`src/rtl/mem_stage_pkg.sv`:
```
// Shared types and constants for the memory stage: FSM states, CC codes,
// memory opcode encodings and the condition-code helper.
package mem_stage_pkg;

  typedef enum logic {
    IDLE = 1'b0,
    REQ  = 1'b1
  } mem_state_e;

  localparam logic [2:0] CC_N = 3'b100;
  localparam logic [2:0] CC_Z = 3'b010;
  localparam logic [2:0] CC_P = 3'b001;

  localparam logic [31:0] MMIO_BASE_DEFAULT = 32'hFFFF_F000;

  // Encodings mirror global_def.h
  localparam logic [7:0] OP_LDB = 8'b0100_0000;
  localparam logic [7:0] OP_LDW = 8'b0100_0001;
  localparam logic [7:0] OP_STB = 8'b0100_0010;
  localparam logic [7:0] OP_STW = 8'b0100_0011;

  function automatic logic [2:0] cc_of(input logic [31:0] v);
    logic signed [31:0] s;
    s = v;
    if (s < 0)
      return CC_N;
    else if (s == 0)
      return CC_Z;
    else
      return CC_P;
  endfunction

endpackage

```
`src/rtl/mem_stage_if.sv`:
```
// Data-memory req/ack port of the memory stage; master = pipeline side,
// slave = memory side.
interface mem_stage_if;
  logic        O_DMemReq;
  logic        O_DMemWE;
  logic [29:0] O_DMemAddr;
  logic [31:0] O_DMemWData;
  logic        I_DMemAck;
  logic [31:0] I_DMemRData;

  modport master (
    output O_DMemReq, O_DMemWE, O_DMemAddr, O_DMemWData,
    input  I_DMemAck, I_DMemRData
  );

  modport slave (
    input  O_DMemReq, O_DMemWE, O_DMemAddr, O_DMemWData,
    output I_DMemAck, I_DMemRData
  );
endinterface

```
`src/rtl/mem_stage_fsm.sv`:
```
// dmem_req_fsm: IDLE/REQ handshake controller with an ack timeout counter.
// Updates on the falling clock edge like the rest of the pipeline.
module dmem_req_fsm
  import mem_stage_pkg::*;
#(
  parameter int ACK_TIMEOUT = 16
) (
  input  logic clk,
  input  logic rst,
  input  logic start,
  input  logic ack,
  output logic req,
  output logic stall,
  output logic done_ack,
  output logic done_timeout
);

  localparam int CNT_W = $clog2(ACK_TIMEOUT + 1);
  localparam logic [CNT_W-1:0] CNT_LAST = CNT_W'(ACK_TIMEOUT - 1);

  mem_state_e       state_q, state_d;
  logic [CNT_W-1:0] cnt_q, cnt_d;

  always_ff @(negedge clk or posedge rst) begin
    if (rst) begin
      state_q <= IDLE;
      cnt_q   <= '0;
    end else begin
      state_q <= state_d;
      cnt_q   <= cnt_d;
    end
  end

  // An ack arriving on the timeout edge takes priority over the abort
  always_comb begin
    state_d      = state_q;
    cnt_d        = cnt_q;
    done_ack     = 1'b0;
    done_timeout = 1'b0;
    case (state_q)
      IDLE: begin
        if (start) begin
          state_d = REQ;
          cnt_d   = '0;
        end
      end
      REQ: begin
        if (ack) begin
          done_ack = 1'b1;
          state_d  = IDLE;
          cnt_d    = '0;
        end else if (cnt_q == CNT_LAST) begin
          done_timeout = 1'b1;
          state_d      = IDLE;
          cnt_d        = '0;
        end else begin
          cnt_d = cnt_q + 1'b1;
        end
      end
      default: begin
        state_d = IDLE;
        cnt_d   = '0;
      end
    endcase
  end

  assign req   = (state_q == REQ);
  assign stall = (state_q == REQ);

endmodule

```
`src/rtl/mem_stage.sv`:
```
// Memory pipeline stage: LDW/STW via req/ack data memory, single-cycle pass
// for everything else. Optional LED MMIO register: MEM_STAGE_MMIO_LEDR_EN.
module mem_stage
  import mem_stage_pkg::*;
#(
  parameter int ACK_TIMEOUT = 16
`ifdef MEM_STAGE_MMIO_LEDR_EN
  , parameter logic [31:0] MMIO_BASE = MMIO_BASE_DEFAULT
`endif
) (
  input  logic        I_CLOCK,
  input  logic        I_RESET,
  input  logic        I_LOCK,
  input  logic        I_EX_Valid,
  input  logic [31:0] I_PC,
  input  logic [31:0] I_IR,
  input  logic [7:0]  I_Opcode,
  input  logic [3:0]  I_DestRegIdx,
  input  logic [5:0]  I_DestVRegIdx,
  input  logic [31:0] I_DestValue,
  input  logic [63:0] I_VecDestValue,
  input  logic [2:0]  I_CCValue,
  input  logic        I_RegWEn,
  input  logic        I_VRegWEn,
  input  logic        I_CCWEn,
  input  logic [31:0] I_MARValue,
  input  logic [31:0] I_MDRValue,
  mem_stage_if.master dmem,
  output logic        O_MEMStallSignal,
  output logic        O_LOCK,
  output logic        O_MEM_Valid,
  output logic [31:0] O_PC,
  output logic [31:0] O_IR,
  output logic [7:0]  O_Opcode,
  output logic [3:0]  O_DestRegIdx,
  output logic [5:0]  O_DestVRegIdx,
  output logic [31:0] O_DestValue,
  output logic [63:0] O_VecDestValue,
  output logic [2:0]  O_CCValue,
  output logic        O_RegWEn,
  output logic        O_VRegWEn,
  output logic        O_CCWEn,
  output logic        O_MemFault
`ifdef MEM_STAGE_MMIO_LEDR_EN
  , output logic [9:0] O_LEDR
`endif
);

  logic fsm_req, fsm_stall, done_ack, done_timeout;
  logic accept, is_word, is_byte, aligned, mmio_hit, mem_go;

  assign is_word = I_EX_Valid && ((I_Opcode == OP_LDW) || (I_Opcode == OP_STW));
  assign is_byte = I_EX_Valid && ((I_Opcode == OP_LDB) || (I_Opcode == OP_STB));
  assign aligned = (I_MARValue[1:0] == 2'b00);
`ifdef MEM_STAGE_MMIO_LEDR_EN
  assign mmio_hit = is_word && aligned && (I_MARValue == MMIO_BASE);
`else
  assign mmio_hit = 1'b0;
`endif
  assign accept = !fsm_stall && I_LOCK;
  assign mem_go = accept && is_word && aligned && !mmio_hit;

  dmem_req_fsm #(
    .ACK_TIMEOUT (ACK_TIMEOUT)
  ) u_fsm (
    .clk          (I_CLOCK),
    .rst          (I_RESET),
    .start        (mem_go),
    .ack          (dmem.I_DMemAck),
    .req          (fsm_req),
    .stall        (fsm_stall),
    .done_ack     (done_ack),
    .done_timeout (done_timeout)
  );

  // ---- stage p0: instruction held while the access is outstanding ----
  logic        ld_p0, we_p0;
  logic [29:0] addr_p0;
  logic [31:0] wdata_p0, pc_p0, ir_p0, dval_p0;
  logic [7:0]  opc_p0;
  logic [3:0]  rd_p0;
  logic [5:0]  vrd_p0;
  logic [63:0] vdval_p0;
  logic [2:0]  cc_p0;

  always_ff @(negedge I_CLOCK) begin
    if (mem_go) begin
      ld_p0    <= (I_Opcode == OP_LDW);
      we_p0    <= (I_Opcode == OP_STW);
      addr_p0  <= I_MARValue[31:2];
      wdata_p0 <= I_MDRValue;
      pc_p0    <= I_PC;
      ir_p0    <= I_IR;
      opc_p0   <= I_Opcode;
      rd_p0    <= I_DestRegIdx;
      vrd_p0   <= I_DestVRegIdx;
      dval_p0  <= I_DestValue;
      vdval_p0 <= I_VecDestValue;
      cc_p0    <= I_CCValue;
    end
  end

  assign dmem.O_DMemReq   = fsm_req;
  assign dmem.O_DMemWE    = fsm_req & we_p0;
  assign dmem.O_DMemAddr  = fsm_req ? addr_p0 : '0;
  assign dmem.O_DMemWData = fsm_req ? wdata_p0 : '0;
  assign O_MEMStallSignal = fsm_stall;

  // ---- stage p1: output register toward Writeback ----
  logic        vld_p1, lock_p1, regwe_p1, vregwe_p1, ccwe_p1, fault_p1;
  logic [31:0] pc_p1, ir_p1, dval_p1;
  logic [7:0]  opc_p1;
  logic [3:0]  rd_p1;
  logic [5:0]  vrd_p1;
  logic [63:0] vdval_p1;
  logic [2:0]  cc_p1;
`ifdef MEM_STAGE_MMIO_LEDR_EN
  logic [9:0]  ledr_p1;
`endif

  always_ff @(negedge I_CLOCK or posedge I_RESET) begin
    if (I_RESET) begin
      vld_p1    <= 1'b0;
      lock_p1   <= 1'b0;
      regwe_p1  <= 1'b0;
      vregwe_p1 <= 1'b0;
      ccwe_p1   <= 1'b0;
      fault_p1  <= 1'b0;
      pc_p1     <= '0;
      ir_p1     <= '0;
      dval_p1   <= '0;
      opc_p1    <= '0;
      rd_p1     <= '0;
      vrd_p1    <= '0;
      vdval_p1  <= '0;
      cc_p1     <= '0;
`ifdef MEM_STAGE_MMIO_LEDR_EN
      ledr_p1   <= '0;
`endif
    end else if (fsm_stall) begin
      if (done_ack || done_timeout) begin
        vld_p1    <= 1'b1;
        lock_p1   <= 1'b1;
        pc_p1     <= pc_p0;
        ir_p1     <= ir_p0;
        opc_p1    <= opc_p0;
        rd_p1     <= rd_p0;
        vrd_p1    <= vrd_p0;
        vdval_p1  <= vdval_p0;
        vregwe_p1 <= 1'b0;
        if (done_ack && ld_p0) begin
          dval_p1  <= dmem.I_DMemRData;
          regwe_p1 <= 1'b1;
          ccwe_p1  <= 1'b1;
          cc_p1    <= cc_of(dmem.I_DMemRData);
        end else begin
          dval_p1  <= dval_p0;
          regwe_p1 <= 1'b0;
          ccwe_p1  <= 1'b0;
          cc_p1    <= cc_p0;
        end
        if (done_timeout)
          fault_p1 <= 1'b1;
      end else begin
        vld_p1    <= 1'b0;
        regwe_p1  <= 1'b0;
        vregwe_p1 <= 1'b0;
        ccwe_p1   <= 1'b0;
      end
    end else if (!I_LOCK) begin
      lock_p1   <= 1'b0;
      vld_p1    <= 1'b0;
      regwe_p1  <= 1'b0;
      vregwe_p1 <= 1'b0;
      ccwe_p1   <= 1'b0;
    end else begin
      lock_p1   <= 1'b1;
      vld_p1    <= I_EX_Valid;
      pc_p1     <= I_PC;
      ir_p1     <= I_IR;
      opc_p1    <= I_Opcode;
      rd_p1     <= I_DestRegIdx;
      vrd_p1    <= I_DestVRegIdx;
      dval_p1   <= I_DestValue;
      vdval_p1  <= I_VecDestValue;
      cc_p1     <= I_CCValue;
      regwe_p1  <= I_RegWEn;
      vregwe_p1 <= I_VRegWEn;
      ccwe_p1   <= I_CCWEn;
      if (mem_go) begin
        vld_p1    <= 1'b0;
        regwe_p1  <= 1'b0;
        vregwe_p1 <= 1'b0;
        ccwe_p1   <= 1'b0;
      end else if (is_word && !aligned) begin
        regwe_p1  <= 1'b0;
        vregwe_p1 <= 1'b0;
        ccwe_p1   <= 1'b0;
        fault_p1  <= 1'b1;
      end else if (is_byte) begin
        regwe_p1  <= 1'b0;
        vregwe_p1 <= 1'b0;
        ccwe_p1   <= 1'b0;
      end
`ifdef MEM_STAGE_MMIO_LEDR_EN
      else if (mmio_hit) begin
        vregwe_p1 <= 1'b0;
        if (I_Opcode == OP_LDW) begin
          dval_p1  <= {22'b0, ledr_p1};
          regwe_p1 <= 1'b1;
          ccwe_p1  <= 1'b1;
          cc_p1    <= cc_of({22'b0, ledr_p1});
        end else begin
          ledr_p1  <= I_MDRValue[9:0];
          regwe_p1 <= 1'b0;
          ccwe_p1  <= 1'b0;
        end
      end
`endif
    end
  end

  assign O_LOCK         = lock_p1;
  assign O_MEM_Valid    = vld_p1;
  assign O_PC           = pc_p1;
  assign O_IR           = ir_p1;
  assign O_Opcode       = opc_p1;
  assign O_DestRegIdx   = rd_p1;
  assign O_DestVRegIdx  = vrd_p1;
  assign O_DestValue    = dval_p1;
  assign O_VecDestValue = vdval_p1;
  assign O_CCValue      = cc_p1;
  assign O_RegWEn       = regwe_p1;
  assign O_VRegWEn      = vregwe_p1;
  assign O_CCWEn        = ccwe_p1;
  assign O_MemFault     = fault_p1;
`ifdef MEM_STAGE_MMIO_LEDR_EN
  assign O_LEDR         = ledr_p1;
`endif

endmodule

```
`src/flat_wrapper.sv`:
```
// flat-port wrapper written by rule: the top's interface ports become plain ports
module mem_stage_flat import mem_stage_pkg::*;
#(
  parameter int ACK_TIMEOUT = 16

)
  (I_CLOCK, I_RESET, I_LOCK, I_EX_Valid, I_PC, I_IR, I_Opcode, I_DestRegIdx, I_DestVRegIdx, I_DestValue, I_VecDestValue, I_CCValue, I_RegWEn, I_VRegWEn, I_CCWEn, I_MARValue, I_MDRValue, O_MEMStallSignal, O_LOCK, O_MEM_Valid, O_PC, O_IR, O_Opcode, O_DestRegIdx, O_DestVRegIdx, O_DestValue, O_VecDestValue, O_CCValue, O_RegWEn, O_VRegWEn, O_CCWEn, O_MemFault, dmem_O_DMemReq, dmem_O_DMemWE, dmem_O_DMemAddr, dmem_O_DMemWData, dmem_I_DMemAck, dmem_I_DMemRData);
  mem_stage_if dmem_i ();
  input  logic I_CLOCK;
  input  logic I_RESET;
  input  logic I_LOCK;
  input  logic I_EX_Valid;
  input  logic [31:0] I_PC;
  input  logic [31:0] I_IR;
  input  logic [7:0] I_Opcode;
  input  logic [3:0] I_DestRegIdx;
  input  logic [5:0] I_DestVRegIdx;
  input  logic [31:0] I_DestValue;
  input  logic [63:0] I_VecDestValue;
  input  logic [2:0] I_CCValue;
  input  logic I_RegWEn;
  input  logic I_VRegWEn;
  input  logic I_CCWEn;
  input  logic [31:0] I_MARValue;
  input  logic [31:0] I_MDRValue;
  output logic O_MEMStallSignal;
  output logic O_LOCK;
  output logic O_MEM_Valid;
  output logic [31:0] O_PC;
  output logic [31:0] O_IR;
  output logic [7:0] O_Opcode;
  output logic [3:0] O_DestRegIdx;
  output logic [5:0] O_DestVRegIdx;
  output logic [31:0] O_DestValue;
  output logic [63:0] O_VecDestValue;
  output logic [2:0] O_CCValue;
  output logic O_RegWEn;
  output logic O_VRegWEn;
  output logic O_CCWEn;
  output logic O_MemFault;
  output wire logic [$bits(dmem_i.O_DMemReq)-1:0] dmem_O_DMemReq;
  output wire logic [$bits(dmem_i.O_DMemWE)-1:0] dmem_O_DMemWE;
  output wire logic [$bits(dmem_i.O_DMemAddr)-1:0] dmem_O_DMemAddr;
  output wire logic [$bits(dmem_i.O_DMemWData)-1:0] dmem_O_DMemWData;
  input wire logic [$bits(dmem_i.I_DMemAck)-1:0] dmem_I_DMemAck;
  input wire logic [$bits(dmem_i.I_DMemRData)-1:0] dmem_I_DMemRData;
  assign dmem_O_DMemReq = dmem_i.O_DMemReq;
  assign dmem_O_DMemWE = dmem_i.O_DMemWE;
  assign dmem_O_DMemAddr = dmem_i.O_DMemAddr;
  assign dmem_O_DMemWData = dmem_i.O_DMemWData;
  assign dmem_i.I_DMemAck = dmem_I_DMemAck;
  assign dmem_i.I_DMemRData = dmem_I_DMemRData;
  mem_stage #(.ACK_TIMEOUT(ACK_TIMEOUT)) u_core (.I_CLOCK(I_CLOCK), .I_RESET(I_RESET), .I_LOCK(I_LOCK), .I_EX_Valid(I_EX_Valid), .I_PC(I_PC), .I_IR(I_IR), .I_Opcode(I_Opcode), .I_DestRegIdx(I_DestRegIdx), .I_DestVRegIdx(I_DestVRegIdx), .I_DestValue(I_DestValue), .I_VecDestValue(I_VecDestValue), .I_CCValue(I_CCValue), .I_RegWEn(I_RegWEn), .I_VRegWEn(I_VRegWEn), .I_CCWEn(I_CCWEn), .I_MARValue(I_MARValue), .I_MDRValue(I_MDRValue), .dmem(dmem_i), .O_MEMStallSignal(O_MEMStallSignal), .O_LOCK(O_LOCK), .O_MEM_Valid(O_MEM_Valid), .O_PC(O_PC), .O_IR(O_IR), .O_Opcode(O_Opcode), .O_DestRegIdx(O_DestRegIdx), .O_DestVRegIdx(O_DestVRegIdx), .O_DestValue(O_DestValue), .O_VecDestValue(O_VecDestValue), .O_CCValue(O_CCValue), .O_RegWEn(O_RegWEn), .O_VRegWEn(O_VRegWEn), .O_CCWEn(O_CCWEn), .O_MemFault(O_MemFault));
endmodule
```
`config.mk`:
```
export PLATFORM = asap7
export DESIGN_NAME = mem_stage_flat
export DESIGN_NICKNAME = d
export VERILOG_FILES = /design/src/rtl/mem_stage_pkg.sv /design/src/rtl/mem_stage_if.sv /design/src/rtl/mem_stage_fsm.sv /design/src/rtl/mem_stage.sv /design/src/flat_wrapper.sv
export SDC_FILE = /design/constraint.sdc
export NUM_CORES = 1
export LEC_CHECK = 0
export ABC_AREA = 0
export BUFFER_PORTS_ARGS = -buffer_cell BUFx2_ASAP7_75t_R
export CAP_MARGIN = 20
export CORE_MARGIN = 1
export CORE_UTILIZATION = 55
export CORNER = BC
export CTS_BUF_LIST = BUFx4_ASAP7_75t_R BUFx8_ASAP7_75t_R BUFx16f_ASAP7_75t_R
export DETAILED_ROUTE_END_ITERATION = 8
export GPL_ROUTABILITY_DRIVEN = 0
export HOLD_SLACK_MARGIN = 12.0
export PLACE_DENSITY = 0.82
export SYNTH_ARGS = -nofsm -noshare
export SYNTH_HDL_FRONTEND = slang
export SYNTH_SLANG_ARGS = --single-unit
```
`constraint.sdc`:
```
# times in ps, capacitances in fF
create_clock -name I_CLOCK -period 515 [get_ports I_CLOCK]
set_clock_uncertainty 10 [all_clocks]
set_input_delay 25.75 -clock I_CLOCK [delete_from_list [all_inputs] [get_ports I_CLOCK]]
set_output_delay 25.75 -clock I_CLOCK [all_outputs]
set_load 0.5 [all_outputs]
```
==> flow_summary.json, run 1 <==
{
  "min-delay-start": "u_core.opc_p0[1]",
  "netlist_area_um2": 289,
  "drc": 0,
  "violations": "max-slew violations",
  "io_pins": 537,
  "setup_ws_ps": 13.4,
  "cpMostUsedCell": "BUFx6f",
  "post-dp-hpwl_um": 5060,
  "status": "finished with violations",
  "die_w_um": 24.9,
  "clkTransAtPathRegs_ps": 12,
  "gr-usage-m2_pct": 28.2,
  "async_flop_share_pct": 44.1,
  "yosys_warnings": 1,
  "cp_data_required_time_ps": 479,
  "die-area_um2": 621,
  "ys_ff_latch": 438,
  "leakagePower_nw": 197,
  "reg2reg_from": "u_core.u_fsm.req",
  "clkSinkCount": 438,
  "rrSetupSlack_ps": 177,
  "via_count": 21600,
  "routed_wl_um": 6900,
  "slew_headroom_pct": -7.71,
  "overflow": 0,
  "r2r_cells": 7,
  "r2r_end": "u_core.O_PC[22]",
  "final-setup-viol-count": 0,
  "dr.pass1.iters": 4,
  "min_delay_path_depth": 2,
  "cts_root_buf": "BUFx8",
  "final_max_slew_viol_count": 53,
  "synthFlopType": "DFFLQNx1",
  "tightest_slew_ps": 345,
  "path_cells": "BUFx6f -> BUFx6f -> NOR2x1 -> BUFx2",
  "first_iter_violations": 458,
  "slowest_delay_ps": 45,
  "yosysUniqueCellTypes": 31,
  "crit_slowest_cell": "DFFASRHQNx1",
  "wire_per_inst_um": 2.24,
  "setup_tns_ps": 0,
  "finalHoldViolCount": 0,
  "rows": 84,
  "cts_made_buffers": 24,
  "avgViaCountPerCell": 7.03,
  "antennaDiodeCount": 0,
  "grtUsagem3_pct": 25.4,
  "start_kind": "flip-flop",
  "pre_cts_slack_ps": 17.8,
  "grt_max_degree": 152,
  "m4_usage_pct": 7.08,
  "start_util_pct": 55.7,
  "drive_above_1_share_pct": 31.2,
  "arrival_ps": 466,
  "cts_tree": "done",
  "cts_buffer_depth": 3,
  "io_buffers": 536,
  "area_growth_pct": 21.1,
  "report.power.total_mw": 2.86,
  "avgSynthCellArea_um2": 0.142,
  "fill_cells": 2604,
  "grt-busiest-layer": "M2",
  "grt_pass1_wl_um": 10600,
  "die_y_um": 24.9,
  "critical_path_class": "reg2out",
  "layout.nets": 3177,
  "cp_max_fo": 21,
  "ctsHtreeMaxLevel": 1,
  "ctsResizeCount": 0,
  "grt.total_usage_pct": 13.0,
  "synth_cells": 2043,
  "ir_drop_mv": 4.36,
  "insertion_delay_ps": 81,
  "hp-class": "reg2reg",
  "p_per_area_mw_per_mm2": 8170,
  "min_to": "u_core.O_Opcode[1]",
  "yosysSeqAreaShare_pct": 50.0,
  "grt_pass1_vias": 20400,
  "cap_violations": 0,
  "ant_nets": 0,
  "end_kind": "output pin",
  "core_um2": 519,
  "rsz0062_at_grt": "no"
}
-- routing by layer --
metal | wire, µm | vias to the layer above
M4 | 1130 | 290
M6 | 0 | 0
M3 | 3150 | 1660
M2 | 2260 | 11500
M7 | 0 | -
M1 | - | 8201
M5 | 348 | 0
-- per-stage QoR --
step                      instance area (µm²)  hold slack, ps  util, %  instances
after detailed placement                  331            29.1     63.8       2839
final                                     350            27.7     67.4       3078
after CTS                                 350            29.0     67.3       3077
after floorplan                           298            25.8        -       2235
after global routing                      350            29.2     67.4       3078
after global placement                    331            28.2     63.8       2839
-- registers in the layout, indices dropped and copies added, names as in the netlist, 8 cells and up --
name	count
u_core.O_DestValue	32
u_core.addr_p0	30
u_core.wdata_p0	32
u_core.opc_p0	8
u_core.dval_p0	32
u_core.O_VecDestValue	64
u_core.O_IR	32
u_core.pc_p0	32
u_core.ir_p0	32
u_core.O_Opcode	8
u_core.vdval_p0	64
u_core.O_PC	32
-- layout make-up --
class	count	area [µm²]	share of cell area (%)
clock buffers	26	7.90	2.26
clock inverters	211	10.5	2.99
inverters	229	10.1	2.88
multi-input cells	1216	118	33.6
flip-flops and latches	438	145	41.3
well taps	168	4.90	1.40
tie cells	193	8.44	2.41
repair buffers	597	46.1	13.2
-- power by group --
group | internal, mW | switching (mW) | leakage [nW]
Clock | 0.545 | 0.664 | 12.6
Combinational | 0.174 | 0.160 | 129
Sequential | 1.26 | 0.0509 | 55.2
-- cell families (layout without fill, tap and decap cells) --
group           Yosys count  after routing  synth area share [%]
compound gates          648            648                  23.1
simple gates            566            566                  17.4
flops                   438            438                  50.0
buf+inv                 388           1063                  9.34
xor+xnor                  2              2                 0.111
other cells               1            193                0.0151
-- Yosys cell counts, types with 32 or more instances --
| cell | n | area, µm² |
|---|---|---|
| DFFLQNx1 | 245 | 71.4 |
| INVx1 | 230 | 10.1 |
| BUFx2 | 60 | 4.37 |
| AND4x1 | 32 | 3.27 |
| OA211x2 | 178 | 20.8 |
| AND2x2 | 39 | 3.41 |
| OR2x2 | 36 | 3.15 |
| NOR2x1 | 278 | 24.3 |
| DFFASRHQNx1 | 193 | 73.2 |
| BUFx3 | 37 | 3.24 |
| BUFx6f | 56 | 8.16 |
| NAND2x1 | 153 | 13.4 |
| AO21x1 | 308 | 26.9 |
| AOI21x1 | 151 | 17.6 |
-- worst max path at each step --
stage               slack, ps              from                    to  cells past startpoint
finish                     13  u_core.u_fsm.req   dmem_O_DMemAddr[18]                      4
global route                6  u_core.u_fsm.req   dmem_O_DMemAddr[22]                      4
CTS                        16  u_core.u_fsm.req  dmem_O_DMemWData[31]                      4
detailed placement         18       I_Opcode[7]      u_core.ir_p0[11]                      8
global placement           20       I_Opcode[7]   u_core.vdval_p0[15]                      8
floorplan                  44           I_RESET   u_core.O_CCValue[0]                      1
-- worst max-delay path: cells and delay by family, from the launching register on --
| kind | cells | cell delay [ps] |
|---|---|---|
| DFF | 1 | 45 |
| and+or+nand+nor | 1 | 14 |
| buffers and inverters | 3 | 57 |
-- repair_timing --
action	4_1_cts	5_1_grt
endpoints found under the setup margin	60	0
hold endpoints to repair	0	0
setup buffers	2	0
hold buffers	0	0
-- cell usage in the layout, fill, tap and decap left out, types with 151 or more instances in the layout --
cell         instances
OA211x2            178
NOR2x1             278
DFFLQNx1           245
INVx1              420
BUFx2              536
DFFASRHQNx1        193
AOI21x1            151
TIEHIx1            193
NAND2x1            153
AO21x1             307
Note: power is estimated with default switching activity, not from simulation.
==> run 2, diff against run 1 <==
- ABC_CLOCK_PERIOD_IN_PS: unset -> 515
- PLACE_DENSITY: 0.82 -> 0.86
==> flow_summary.json, run 2 (same netlist as run 1, synthesis figures left out) <==
{
  "hp-class": "reg2reg",
  "clkTransAtPathRegs_ps": 11,
  "grt.total_usage_pct": 13.1,
  "area_growth_pct": 21.4,
  "grt_max_degree": 131,
  "io_pins": 537,
  "antennaDiodeCount": 0,
  "stdcell_count": 3083,
  "cts_made_buffers": 24,
  "min_delay_path_depth": 2,
  "final-setup-viol-count": 0,
  "die_w_um": 24.9,
  "critical_path_class": "reg2out",
  "core_um2": 519,
  "setup_ws_ps": 6.89,
  "reg2reg_from": "u_core.u_fsm.req",
  "post-dp-hpwl_um": 5070,
  "leakagePower_nw": 197,
  "die-area_um2": 621,
  "ir_drop_mv": 3.45,
  "first_iter_violations": 554,
  "rows": 84,
  "dr.pass1.iters": 4,
  "ctsHtreeMaxLevel": 1,
  "violations": "max-slew violations",
  "r2r_end": "u_core.O_PC[16]",
  "start_kind": "flip-flop",
  "start_util_pct": 55.7,
  "crit_slowest_cell": "DFFASRHQNx1",
  "end_kind": "output pin",
  "cp_max_fo": 40,
  "min_to": "u_core.O_VecDestValue[36]",
  "drive_above_1_share_pct": 31.3,
  "rrSetupSlack_ps": 96,
  "r2r_cells": 8,
  "regArea_um2": 145,
  "final_cell_mix": "BUFx2, INVx1, AO21x1",
  "overflow": 0,
  "dpl_cell_area_um2": 332,
  "slowest_delay_ps": 51,
  "cts_buffer_depth": 3,
  "grt_pass1_vias": 20500,
  "report.power.total_mw": 2.88,
  "io_buffers": 536,
  "fill_cells": 2349,
  "status": "finished with violations",
  "cap_violations": 0,
  "finalHoldViolCount": 0,
  "wire_per_inst_um": 2.25,
  "pre_cts_slack_ps": 17.7,
  "layout.nets": 3182,
  "cts_root_buf": "BUFx8",
  "insertion_delay_ps": 82,
  "layout_commonest_cell": "BUFx2",
  "slew_headroom_pct": -6.68,
  "clkSinkCount": 438,
  "avgViaCountPerCell": 7.12,
  "dpl.cell_count": 2845,
  "ant_nets": 0,
  "via_count": 21900,
  "die_y_um": 24.9,
  "tightest_slew_ps": 341,
  "cts_tree": "done",
  "routed_wl_um": 6920,
  "timing.hold.ws_ps": 28.5,
  "p_per_area_mw_per_mm2": 8200,
  "grt_pass1_wl_um": 10600,
  "min-delay-start": "u_core.vdval_p0[36]",
  "drc": 0,
  "cp_data_required_time_ps": 479,
  "arrival_ps": 472,
  "final_max_slew_viol_count": 32,
  "stdcell_area_um2": 351,
  "multi_input_area_um2": 118,
  "path_cells": "BUFx10 -> NOR2x1 -> BUFx2"
}
## run 2: timing repair
| item | CTS | global route |
|---|---|---|
| setup buffers | 2 | 0 |
| hold buffers | 0 | 0 |
| pin swaps | 0 | 0 |
| cloned | 0 | 0 |
| gates resized for setup | 0 | 2 |
| setup endpoints to repair | 58 | 6 |
## run 2: area by class of cell
cell class | instances | share of cell area, %
multi-input cells | 1216 | 33.5
repair buffers | 602 | 13.4
well taps | 168 | 1.40
tie cells | 193 | 2.41
flip-flops and latches | 438 | 41.2
clock inverters | 207 | 2.80
clock buffers | 30 | 2.47
inverters | 229 | 2.87
## run 2: worst max path at each step
stage                                 from  cells after the start             endpoint  slack, ps
after floorplan                    I_RESET                      1  u_core.O_CCValue[0]         44
after global placement         I_Opcode[7]                      8     u_core.ir_p0[11]         23
after detailed placement    dmem_I_DMemAck                      7      u_core.O_PC[16]         18
after CTS                 u_core.u_fsm.req                      3  dmem_O_DMemAddr[29]          4
after global routing      u_core.u_fsm.req                      3  dmem_O_DMemAddr[29]       -0.7
final                     u_core.u_fsm.req                      3  dmem_O_DMemAddr[29]          7
## run 2: per-stage QoR
stage	utilization, %	setup TNS (ps)
global route	67.6	-0.693
floorplan	-	0
detailed placement	64.0	0
finish	67.6	0
global placement	64.0	0
CTS	67.6	0
## run 2: routing by layer
metal  routed length, µm  vias to the layer above  GRT usage, %
M1                     -                     8211             -
M2                  2240                    11600          29.3
M3                  3190                     1868          25.4
M4                  1130                      306          6.05
M5                   360                        0          3.69
M6                     0                        0             0
M7                     0                        -             0
## run 2: where the power goes
part | switching, mW | internal, mW
clock network | 0.647 | 0.574
logic | 0.162 | 0.179
registers | 0.0515 | 1.26
## run 2: worst max-delay path: cells and delay by family, from the launching register on
family | cells | cell delay (ps)
buffers and inverters | 2 | 48
and+or+nand+nor | 1 | 18
DFF | 1 | 51
==> run 3, diff against run 2 <==
- SYNTH_HIERARCHICAL: unset -> 1
- SYNTH_MINIMUM_KEEP_SIZE: unset -> 0
==> flow_summary.json, run 3 <==
{
  "final_cell_mix": "BUFx2, INVx1, AO21x1",
  "rsz0062_at_grt": "no",
  "netlist_area_um2": 294,
  "ys_ff_latch": 438,
  "io_pins": 537,
  "yosys.area.top_type": "DFFASRHQNx1",
  "cts_hold_buf": 0,
  "grt_max_degree": 96,
  "min-delay-start": "u_core/opc_p0[2]",
  "cts_made_buffers": 24,
  "switchingPower_mw": 0.847,
  "timing.hold.ws_ps": 30.5,
  "clkSinkCount": 438,
  "antennaDiodeCount": 0,
  "switching_share_pct": 29.6,
  "leakagePower_nw": 204,
  "r2r_cells": 10,
  "post-dp-hpwl_um": 4990,
  "cts_root_buf": "BUFx8",
  "pre_cts_slack_ps": 19.4,
  "grtUsagem3_pct": 25.9,
  "die-area_um2": 632,
  "yosys_warnings": 34,
  "fill_cells": 2457,
  "synth_top_area_share_pct": 24.9,
  "arrival_ps": 468,
  "core_um2": 529,
  "cp_data_required_time_ps": 479,
  "grt.total_usage_pct": 12.8,
  "drive_above_1_share_pct": 33.5,
  "dr.pass1.iters": 4,
  "violations": "max-slew violations",
  "avgSynthCellArea_um2": 0.134,
  "synthTopCellsByArea": "DFFASRHQNx1, DFFLQNx1, AO21x1, NOR2x1, OA21x2",
  "layout_commonest_cell": "BUFx2",
  "min_delay_path_depth": 1,
  "gr-usage-m2_pct": 27.1,
  "drc": 0,
  "crit_start": "u_core/u_fsm/req",
  "pwr-share-comb_pct": 13.0,
  "layout.nets": 3325,
  "area_growth_pct": 21.0,
  "async_flop_share_pct": 44.1,
  "synthFlopType": "DFFLQNx1",
  "routed_wl_um": 6870,
  "die_w_um": 25.1,
  "clkTransAtPathRegs_ps": 14,
  "finalHoldViolCount": 0,
  "via_count": 21800,
  "status": "finished with violations",
  "p_per_area_mw_per_mm2": 8030,
  "m4_usage_pct": 6.19,
  "io_buffers": 536,
  "end_kind": "output pin",
  "grt-busiest-layer": "M2",
  "ir_drop_mv": 3.45,
  "ctsHtreeMaxLevel": 1,
  "p_clk_share_pct": 41.9,
  "overflow": 0,
  "rows": 85,
  "ant_nets": 0,
  "setup_ws_ps": 11.4,
  "final-setup-viol-count": 0,
  "internal_power_mw": 2.01,
  "reg2reg_from": "u_core/u_fsm/req",
  "synthTopCellsByCount": "AO21x1, NOR2x1, INVx1, DFFLQNx1, DFFASRHQNx1",
  "setup_tns_ps": 0,
  "first_iter_violations": 483,
  "yosysMostFrequentCell": "AO21x1",
  "grt_pass1_wl_um": 10600,
  "grt_pass1_vias": 20700,
  "yosysSeqAreaShare_pct": 49.1,
  "cts_buffer_depth": 3,
  "start_kind": "flip-flop",
  "seqPwrFrac_pct": 45.1,
  "cp_max_fo": 43,
  "yosysUniqueCellTypes": 36,
  "avgViaCountPerCell": 6.76,
  "cap_violations": 0,
  "start_util_pct": 55.6,
  "final_max_slew_viol_count": 36,
  "insertion_delay_ps": 84,
  "cts_tree": "done",
  "synth_cells": 2194,
  "hp-class": "reg2reg",
  "slew_headroom_pct": -10.3,
  "tightest_slew_ps": 353,
  "wire_per_inst_um": 2.13,
  "die_y_um": 25.1,
  "critical_path_class": "reg2out"
}
run 3: changes by cell type after synthesis, sizes merged, moves of 32 or more:
cell / before / now
AND2: 39 / 143
AND4: 32 / 0
AO21: 308 / 417
AOI21: 151 / 3
INV: 230 / 276
NOR2: 278 / 319
OA21: 3 / 173
OA211: 178 / 33
OR2: 38 / 1
run 3: worst max-delay path, stage by stage, from the launching register on:
cell and delay [ps]:
DFFASRHQNx1 41, BUFx6f 19, INVx8 10, AND2x2 26, BUFx2 14
run 3: area by class of cell:
| cell class | instances | area, µm² | area share [%] |
|---|---|---|---|
| repair inverters | 2 | 0.160 | 0.0450 |
| well taps | 170 | 4.96 | 1.39 |
| flip-flops and latches | 438 | 145 | 40.6 |
| tie cells | 193 | 8.44 | 2.37 |
| clock buffers | 31 | 8.41 | 2.36 |
| inverters | 274 | 12.3 | 3.44 |
| clock inverters | 206 | 10.0 | 2.81 |
| repair buffers | 587 | 44.9 | 12.6 |
| multi-input cells | 1327 | 122 | 34.4 |
run 3: power by group through the flow:
stage	logic, mW	clock network [mW]	registers [mW]
finish	0.372	1.20	1.29
global route	0.390	1.26	1.29
CTS	0.371	1.20	1.29
detailed placement	0.368	0.113	1.32
global placement	0.364	0.113	1.32
floorplan	0.219	0.113	1.32
run 3: layer usage:
metal  vias up  routed length [µm]
M4         320                1000
M6           0                   8
M2       11400                2260
M3        1607                3290
M1        8441                   -
M7           -                   0
M5           4                 314
run 3: stage by stage:
| stage | total power, mW | std cells | util (%) | area, µm² |
|---|---|---|---|---|
| 6_report | 2.86 | 3228 | 67.3 | 356 |
| 5_1_grt | 2.94 | 3228 | 67.3 | 356 |
| 4_1_cts | 2.87 | 3228 | 67.3 | 356 |
| 3_5_place_dp | 1.80 | 2989 | 63.8 | 337 |
| 3_3_place_gp | 1.80 | 2989 | 63.8 | 337 |
| 2_1_floorplan | 1.65 | 2385 | - | 303 |
run 3: what timing repair did:
item,4_1_cts,5_1_grt
setup buffers,2,0
endpoints found under the setup margin,63,0
gates resized for setup,1,0
run 3: final timing paths:
kind / to / slack [ps]
worst max-delay path: dmem_O_DMemWData[14] / 11
max in group asynchronous: u_core/O_VecDestValue[21] / 194
worst min register to register: u_core/opc_p0[2] / 31
worst max register to register: u_core/O_IR[11] / 23
min in group asynchronous: u_core/u_fsm/cnt_q[3] / 202
worst min-delay path: u_core/opc_p0[2] / 31
run 3: cells by family after synthesis:
family / count (synthesis) / synth area share (%)
simple gates: 666 / 20.0
flops: 438 / 49.1
buf+inv: 427 / 9.27
xor+xnor: 2 / 0.114
other cells: 2 / 0.0297
compound gates: 659 / 21.5
